<file path="src/rtl/uart_rx_if.sv">
// Receive-side bus of the UART receiver: the received byte, its strobes and a busy flag.
// data_valid / frame_err are one-cycle strobes with no ready: the consumer must capture data_out on the strobe cycle.
interface uart_rx_if;
  logic [7:0] data_out;
  logic       data_valid;
  logic       frame_err;
  logic       busy;

  modport master (output data_out, output data_valid, output frame_err, output busy);
  modport slave  (input  data_out, input  data_valid, input  frame_err, input  busy);
endinterface

</file>
<file path="src/rtl/uart_rx.sv">
// 8N1 UART receiver: 2-flop synchronizer, oversampling tick generator and a
// START/DATA/STOP FSM that samples every bit at mid-bit.
module uart_rx #(
  parameter int CLK_FREQ   = 50_000_000,
  parameter int BAUD_RATE  = 2400,
  parameter int OVERSAMPLE = 16
) (
  input  logic        clk,
  input  logic        srst,
  input  logic        rx,
  uart_rx_if.master   bus,
  output logic [1:0]  dbg_state
);

  localparam int TICK_DIV = CLK_FREQ / (BAUD_RATE * OVERSAMPLE);
  localparam int TW       = (TICK_DIV > 1) ? $clog2(TICK_DIV) : 1;
  localparam int SW       = $clog2(OVERSAMPLE);
  localparam logic [TW-1:0] T_LAST = TW'(TICK_DIV - 1);
  localparam logic [SW-1:0] S_HALF = SW'(OVERSAMPLE / 2 - 1);
  localparam logic [SW-1:0] S_LAST = SW'(OVERSAMPLE - 1);

  generate
    if (TICK_DIV < 1) begin : g_bad_div
      $error("uart_rx: CLK_FREQ too low for BAUD_RATE*OVERSAMPLE");
    end
    if ((OVERSAMPLE < 8) || (OVERSAMPLE % 2 != 0)) begin : g_bad_os
      $error("uart_rx: OVERSAMPLE must be even and >= 8");
    end
  endgenerate

  typedef enum logic [1:0] {IDLE = 2'd0, START = 2'd1, DATA = 2'd2, STOP = 2'd3} state_t;

  state_t          state, state_next;
  logic            rx_m, rx_s;
  logic [TW-1:0]   tcnt;
  logic            tick;
  logic [SW-1:0]   scnt;
  logic [2:0]      bcnt;
  logic [7:0]      shreg;
  logic            arm;
  logic            scnt_clr, scnt_inc, bcnt_clr, shift_en, good_stop, bad_stop;

  // Synchronizer flops reset to the idle line level so reset never looks like a start edge.
  always_ff @(posedge clk) begin
    if (srst) begin
      rx_m <= 1'b1;
      rx_s <= 1'b1;
    end else begin
      rx_m <= rx;
      rx_s <= rx_m;
    end
  end

  always_ff @(posedge clk) begin
    if (srst)               tcnt <= '0;
    else if (tcnt == T_LAST) tcnt <= '0;
    else                    tcnt <= tcnt + TW'(1);
  end

  assign tick = (tcnt == T_LAST);

  always_ff @(posedge clk) begin
    if (srst) state <= IDLE;
    else      state <= state_next;
  end

  always_comb begin
    state_next = state;
    scnt_clr   = 1'b0;
    scnt_inc   = 1'b0;
    bcnt_clr   = 1'b0;
    shift_en   = 1'b0;
    good_stop  = 1'b0;
    bad_stop   = 1'b0;
    if (tick) begin
      case (state)
        IDLE: begin
          if (arm && !rx_s) begin
            state_next = START;
            scnt_clr   = 1'b1;
          end
        end
        START: begin
          // A start bit that is no longer low at mid-bit was a glitch.
          if (scnt == S_HALF) begin
            if (!rx_s) begin
              state_next = DATA;
              scnt_clr   = 1'b1;
              bcnt_clr   = 1'b1;
            end else begin
              state_next = IDLE;
            end
          end else begin
            scnt_inc = 1'b1;
          end
        end
        DATA: begin
          if (scnt == S_LAST) begin
            shift_en = 1'b1;
            scnt_clr = 1'b1;
            if (bcnt == 3'd7) state_next = STOP;
          end else begin
            scnt_inc = 1'b1;
          end
        end
        STOP: begin
          if (scnt == S_LAST) begin
            state_next = IDLE;
            good_stop  = rx_s;
            bad_stop   = !rx_s;
          end else begin
            scnt_inc = 1'b1;
          end
        end
        default: state_next = IDLE;
      endcase
    end
  end

  always_ff @(posedge clk) begin
    if (srst) begin
      scnt  <= '0;
      bcnt  <= '0;
      shreg <= '0;
    end else begin
      if (scnt_clr)      scnt <= '0;
      else if (scnt_inc) scnt <= scnt + SW'(1);
      if (bcnt_clr)      bcnt <= '0;
      else if (shift_en) bcnt <= bcnt + 3'd1;
      if (shift_en)      shreg <= {rx_s, shreg[7:1]};
    end
  end

  // arm is cleared by a framing error so a stuck-low line cannot retrigger until it idles high.
  always_ff @(posedge clk) begin
    if (srst)                          arm <= 1'b0;
    else if (bad_stop)                 arm <= 1'b0;
    else if (state == IDLE && rx_s)    arm <= 1'b1;
  end

  always_ff @(posedge clk) begin
    if (srst) begin
      bus.data_out   <= '0;
      bus.data_valid <= 1'b0;
      bus.frame_err  <= 1'b0;
    end else begin
      bus.data_valid <= good_stop;
      bus.frame_err  <= bad_stop;
      if (good_stop) bus.data_out <= shreg;
    end
  end

  assign bus.busy  = (state != IDLE);
  assign dbg_state = state;

endmodule

</file>
<file path="src/flat_wrapper.sv">
// flat-port wrapper written by rule: the top's interface ports become plain ports
module uart_rx_flat 
#(
  parameter int CLK_FREQ   = 50_000_000,
  parameter int BAUD_RATE  = 2400,
  parameter int OVERSAMPLE = 16
)
  (clk, srst, rx, dbg_state, bus_data_out, bus_data_valid, bus_frame_err, bus_busy);
  uart_rx_if bus_i ();
  input  logic clk;
  input  logic srst;
  input  logic rx;
  output logic [1:0] dbg_state;
  output wire logic [$bits(bus_i.data_out)-1:0] bus_data_out;
  output wire logic [$bits(bus_i.data_valid)-1:0] bus_data_valid;
  output wire logic [$bits(bus_i.frame_err)-1:0] bus_frame_err;
  output wire logic [$bits(bus_i.busy)-1:0] bus_busy;
  assign bus_data_out = bus_i.data_out;
  assign bus_data_valid = bus_i.data_valid;
  assign bus_frame_err = bus_i.frame_err;
  assign bus_busy = bus_i.busy;
  uart_rx #(.CLK_FREQ(CLK_FREQ), .BAUD_RATE(BAUD_RATE), .OVERSAMPLE(OVERSAMPLE)) u_core (.clk(clk), .srst(srst), .rx(rx), .bus(bus_i), .dbg_state(dbg_state));
endmodule
</file>
<file path="config.mk">
export PLATFORM = ihp-sg13g2
export DESIGN_NAME = uart_rx_flat
export DESIGN_NICKNAME = d
export VERILOG_FILES = /design/src/rtl/uart_rx_if.sv /design/src/rtl/uart_rx.sv /design/src/flat_wrapper.sv
export SDC_FILE = /design/constraint.sdc
export NUM_CORES = 1
export LEC_CHECK = 0
export BUFFER_PORTS_ARGS = -buffer_cell sg13g2_buf_2
export CORE_MARGIN = 20
export CORE_UTILIZATION = 30
export CTS_BUF_LIST = sg13g2_buf_16
export DETAILED_ROUTE_END_ITERATION = 10
export GPL_ROUTABILITY_DRIVEN = 0
export SLEW_MARGIN = 15
export SYNTH_ARGS = -nofsm -noshare
export SYNTH_HDL_FRONTEND = slang
export SYNTH_SLANG_ARGS = --single-unit
</file>
<file path="constraint.sdc">
create_clock -name clk -period 1.21 [get_ports clk]
set_clock_uncertainty 0.1 [all_clocks]
set_input_delay 0.0605 -clock clk [delete_from_list [all_inputs] [get_ports clk]]
set_output_delay 0.0605 -clock clk [all_outputs]
set_load 0.02 [all_outputs]
</file>
==> out/metrics.cfg, run 1 <==
[drt]
wl_metal3_um=2394
viasPerCell=5.092
drcViolationCount=0
wl_metal2_um=3102
dr.pass1.iters=4
routed_wl_um=5580
vias=1553
detail_route.wl_per_cell_um=18.30
ant_nets=0
drt-initial-drc-count=45
wl_metal4_um=84

[yosys]
synthSimpleGateAreaFrac=0.2118
netlist_instances=198
synth_top_area_frac=0.5427
synth.area.mux_share=0.07892
synth-compound-area-share=0.06763
synth_common_cells=dfrbpq_1 (41), and2_1 (21), nor2_1 (17)
ys_top_cells_by_area=dfrbpq_1 (54%), mux2_1 (7.4%), and2_1 (5.1%)
synth-seq-area-share=0.5427
synth_flop_cell=dfrbpq_1
netlist_area_um2=3701
ys_ff_latch=41
yosysWarnings=1
yosysUniqueCellTypes=33
syn_avg_cell_area_um2=18.69
synth_xor_area_frac=0.05490
synth_top_area_cell=dfrbpq_1
synth_most_common_cell=dfrbpq_1
synth_comb_area_leader=simple AND/OR/NAND/NOR gates

[clock_tree]
cts-htree-levels=3
path_clk_slew_ns=0.02
clock_sinks=41
numCtsBuffers=9
cts_tree=built
clk_latency_ns=0.16
clockBufferDepth=2
cts_root_buf=buf_16

[sta]
worst_slew_pin_slew_ns=0.1521
fanout_violations=0
fmax_mhz=827.3
setup_slack_ns=0.001310
maxSlewHeadroom=0.9393
setup_viol=0
hold_violations=0
whs_ns=0.1059
rsz0062_at_grt=true
maxSlewViolCount=0
period_needed_ns=1.209
tns_ns=0
finalCritPeriodShare=0.9989

[global_route]
grt_pass1_wl_um=9187
overflow=0
antenna_found_initial=0
grt_max_degree=9
grt_pass1_vias=1621
grt_use_total=0.03604

[status]
outcome=finished, final reports clean

[finish]
area_growth_syn_to_layout_pct=34.71
fillCellCount=711
multiInputGateArea_um2=1593
layout-drive-gt1-share=0.1934
fin_area_um2=4986
regArea_um2=2016
layout.nets=303
diodes=0
final_util=0.4249

[die]
die_height_um=151.1
ios=16
rows=28
tap_cells=0
coreArea_um2=11740
initial_core_util=0.3154
dieArea_um2=22820
die_width_um=151.1

[power]
power_frac_clock=0.443
p_int_w=0.002969
power.density_nw_per_um2=692.9
netSwitchingPower_w=0.0004852
power_switching_share=0.1405
p_leak_nw=452.1
ir_drop_v=0.006166
power_frac_seq=0.536
combPwrFrac=0.021

[min_path]
min_path_type=in -> reg

[place]
post-place-ws_ns=-0.02770
io_buffers=15
hpwl_um=4251
place_area_um2=4344

[flow_run]
drv_cap=0

[setup_path]
crit_arrival_ns=1.15
end_kind=register
cp_max_fo=7
r2r_slack_ns=0.001
worst-setup-path-type=reg -> reg
worstPathRequired_ns=1.15
worstSetupStartpointType=register

[cell usage in the layout, fill, tap and decap left out, drive strengths merged]
cell type and count:
a21o 3, a21oi 8, a22oi 2, and2 21, and3 6, and4 2, buf 67, dfrbpq 41
dlygate4sd3 2, inv 16, mux2 16, nand2 5, nand2b 4, nand3 7, nand3b 1, nand4 7
nor2 17, nor2b 2, nor4 2, o21ai 13, or2 6, or3 2, tiehi 41, xnor2 7
xor2 7
[registers in the layout (all words and copies together), names as in the netlist]
name / cells
u_core.bus.data_valid: 1
u_core.bus.data_out: 8
u_core.tcnt: 11
u_core.bcnt: 3
u_core.arm: 1
u_core.rx_s: 1
u_core.bus.frame_err: 1
u_core.dbg_state: 2
u_core.shreg: 8
u_core.rx_m: 1
u_core.scnt: 4
[timing repair]
item | CTS | global route
pin swaps | 3 | 15
endpoints found under the setup margin | 18 | 37
hold buffers | 2 | 0
resized for setup | 2 | 17
hold endpoints to repair | 2 | 0
setup buffers | 5 | 2
[layer usage]
layer / global-route usage / part of all wire / up-vias
Metal1: - / - / 874
Metal2: 0.09100 / 0.56 / 659
Metal3: 0.05699 / 0.43 / 20
Metal4: 0 / 0.015 / 0
Metal5: 0 / 0 / -
[final timing paths]
| check | startpoint | endpoint | cells after the start |
|---|---|---|---|
| max | u_core.scnt[1] | u_core.shreg[6] | 7 |
| min | srst | u_core.scnt[0] | 4 |
| max reg2reg | u_core.scnt[1] | u_core.shreg[6] | 7 |
| min reg2reg | u_core.rx_m | u_core.rx_s | 1 |
[kinds of logic after synthesis]
group,count (synthesis)
other,1
AO/OA/AOI/OAI,26
AND/OR/NAND/NOR,82
buffers and inverters,18
flip-flops,41
XOR/XNOR,14
multiplexers,16
[critical path, stage by stage (launching register included)]
cell	delay, ns
dfrbpq_2	0.18
and3_1	0.14
and4_2	0.18
nand3_1	0.09
buf_4	0.11
buf_16	0.08
mux2_1	0.13
and2_1	0.09
[stage by stage]
stage               power (W)  std cells
floorplan            0.001907        238
global placement     0.001926        280
detailed placement   0.001927        280
CTS                  0.003477        303
global route         0.003538        305
finish               0.003455        305
[power groups by stage]
| stage | logic (W) | registers [W] | clock network, W |
|---|---|---|---|
| after floorplan | 0.0000401 | 0.00187 | 0 |
| after global placement | 0.0000614 | 0.00186 | 0 |
| after detailed placement | 0.0000615 | 0.00187 | 0 |
| after CTS | 0.0000666 | 0.00185 | 0.00156 |
| after global routing | 0.0000823 | 0.00185 | 0.00160 |
| final | 0.0000719 | 0.00185 | 0.00153 |
[layout make-up]
cell class	count	share of cell area
flip-flops and latches	41	0.4043
clock buffers	9	0.08188
tie cells	41	0.05968
clock inverters	7	0.007642
inverters	9	0.009825
repair buffers	60	0.1172
multi-input cells	138	0.3195
Note: power is estimated with default switching activity, not from simulation.
==> run 2: changes to the inputs <==
Settings changed: ABC_AREA set to 1.
==> run 2 against run 1 <==
Net effect:
- sequential power hardly changed
- via count rose by 1.4%
- routed wire length decreased by 3.1%
- synthesized cell count increased by 9.6%
- register-to-register slack about the same
- worst hold slack improved by 0.058 ns
- synthesized area down 5.1%
- die area down 3.8%
- maximum frequency is 1.1% higher
- core utilization is 0.94 points higher
- largest cell class unchanged
- highest routed layer unchanged
==> out/metrics.cfg, run 2 <==
[sta]
fmax_mhz=836.5
maxSlewHeadroom=0.9022
period_needed_ns=1.195
maxSlewViolCount=0
finalCritPeriodShare=0.9879
rsz0062_at_grt=true
setup_slack_ns=0.01459
fanout_violations=0
setup_viol=0
hold_violations=0
worst_slew_pin_slew_ns=0.2452

[drt]
ant_nets=0
vias=1574
detail_route.wl_per_cell_um=16.43
viasPerCell=4.784
drcViolationCount=0
dr.pass1.iters=4
drt-initial-drc-count=78
routed_wl_um=5406

[yosys]
synth_common_cells=dfrbpq_1 (41), nor2_1 (30), inv_1 (29)
synth_top_area_frac=0.5718
ys_ff_latch=41
netlist_area_um2=3513
netlist_instances=217
synth_flop_cell=dfrbpq_1
syn_avg_cell_area_um2=16.19
yosysWarnings=1
yosysUniqueCellTypes=25
synth_top_area_cell=dfrbpq_1
ys_top_cells_by_area=dfrbpq_1 (57%), nor2_1 (6.2%), o21ai_1 (5.7%)
synth-seq-area-share=0.5718
synth_most_common_cell=dfrbpq_1

[finish]
layout-drive-gt1-share=0.2036
final_common_cell=tiehi
area_growth_syn_to_layout_pct=36.26
top_register=u_core.tcnt
fillCellCount=678
largestRegisters=u_core.tcnt: 11 flops, u_core.bus.data_out: 8 flops, u_core.shreg: 8 flops
final_util=0.4342
layout.nets=327
largest_register_ff_count=11
fin_area_um2=4786
final_cell_mix=tiehi (41), dfrbpq_1 (37), buf_1 (35)
diodes=0

[power]
ir_drop_v=0.006342
power.density_nw_per_um2=723.5
power_switching_share=0.1437
p_leak_nw=416.0
power_frac_clock=0.446
power_frac_seq=0.534
netSwitchingPower_w=0.0004977
combPwrFrac=0.019
p_int_w=0.002965

[die]
die_height_um=148.2
tap_cells=0
initial_core_util=0.3187
coreArea_um2=11020
ios=16
dieArea_um2=21960
die_width_um=148.2
rows=27

[global_route]
grt.metal2_usage=0.09128
grt_pass1_wl_um=8798
globalRoutemetal4Util=0
metal3_usage=0.05689
overflow=0
busiest_layer=Metal2
grt_pass1_vias=1600
grt_use_total=0.03601
grt_max_degree=9
antenna_found_initial=0

[clock_tree]
cts-htree-levels=3
clk_latency_ns=0.16
clockBufferDepth=2
cts_tree=built
clock_sinks=41
cts_root_buf=buf_16
numCtsBuffers=9
path_clk_slew_ns=0.02

[min_path]
min_path_type=reg -> reg
hold_start=u_core.rx_m

[setup_path]
end_kind=register
crit_arrival_ns=1.14
critPathMaxStageDelay_ns=0.18
worst-setup-path-type=reg -> reg
crit_top_cell=nand3_1
worstPathRequired_ns=1.15
crit_path_cell_trace=nor2_2 > nand3_1 > nor3_2 > nand3_1 > buf_4 > buf_1 > o21ai_1 > a21oi_1
cp_max_fo=8
worstSetupStartpointType=register
critPathLaunch=u_core.tcnt[6]
regToRegStartpoint=u_core.tcnt[6]
crit_slowest_cell=dfrbpq_1

[place]
place_area_um2=4095
post-place-ws_ns=-0.01116
io_buffers=15
hpwl_um=3901

[status]
outcome=finished, final reports clean

[flow_run]
drv_cap=0

-- run 2: power groups by stage --
| stage | registers (W) | clock network (W) | logic (W) |
|---|---|---|---|
| 6_report | 0.00185 | 0.00155 | 0.0000660 |
| 5_1_grt | 0.00185 | 0.00162 | 0.0000766 |
| 4_1_cts | 0.00185 | 0.00157 | 0.0000624 |
| 3_5_place_dp | 0.00186 | 0 | 0.0000552 |
| 3_3_place_gp | 0.00186 | 0 | 0.0000546 |
| 2_1_floorplan | 0.00186 | 0 | 0.0000408 |
-- run 2: worst paths after layout --
| check | cells after the start | endpoint | slack, ns |
|---|---|---|---|
| min reg2reg | 1 | u_core.rx_s | 0.16 |
| max | 8 | u_core.bus.data_out[0] | 0.01 |
| min | 1 | u_core.rx_s | 0.16 |
| max reg2reg | 8 | u_core.bus.data_out[0] | 0.01 |
-- run 2: timing repair --
action / CTS / global route
pin swaps: 3 / 9
hold endpoints to repair: 5 / 0
hold buffers: 2 / 0
setup buffers: 8 / 9
setup endpoints to repair: 8 / 33
resized for setup: 4 / 19
-- run 2: metrics by stage --
step,power [W],cells,hold slack (ns),setup TNS [ns]
floorplan,0.001902,257,0.01322,0
global placement,0.001917,294,0.1220,0
detailed placement,0.001918,294,0.1236,-0.02400
CTS,0.003485,320,0.1647,0
global route,0.003551,329,0.1686,-0.7144
finish,0.003463,329,0.1641,0
-- run 2: layout make-up --
class                           count  area, µm²  area share
Sequential cell                    41       2016      0.4212
Multi-Input combinational cell    138       1305      0.2726
Timing Repair Buffer               61      535.2      0.1118
Clock buffer                        9      408.2     0.08529
Tie cell                           41      297.6     0.06217
Inverter                           32      186.9     0.03904
Clock inverter                      7      38.10    0.007961
-- run 2: cell families (layout without fill, tap and decap cells) --
kind of cell    after synthesis  in the layout  synth area share
compound gates               41             41            0.1059
simple gates                 94             94            0.2366
xor+xnor                      3              3           0.01240
buf+inv                      37            109           0.07128
flops                        41             41            0.5718
other cells                   1             41          0.002066
-- run 2: worst max-delay path: cells and delay by family (launching register included) --
kind                   cells  cell delay, ns
and+or+nand+nor            4            0.44
buffers and inverters      2            0.18
AOI/OAI and AO/OA          2            0.16
DFF                        1            0.18
-- run 2: routing by layer --
layer	share of wire	vias up	wire length (µm)
Metal4	0.0091	0	49
Metal2	0.56	646	3035
Metal1	-	913	-
Metal3	0.43	15	2320
Metal5	0	-	0
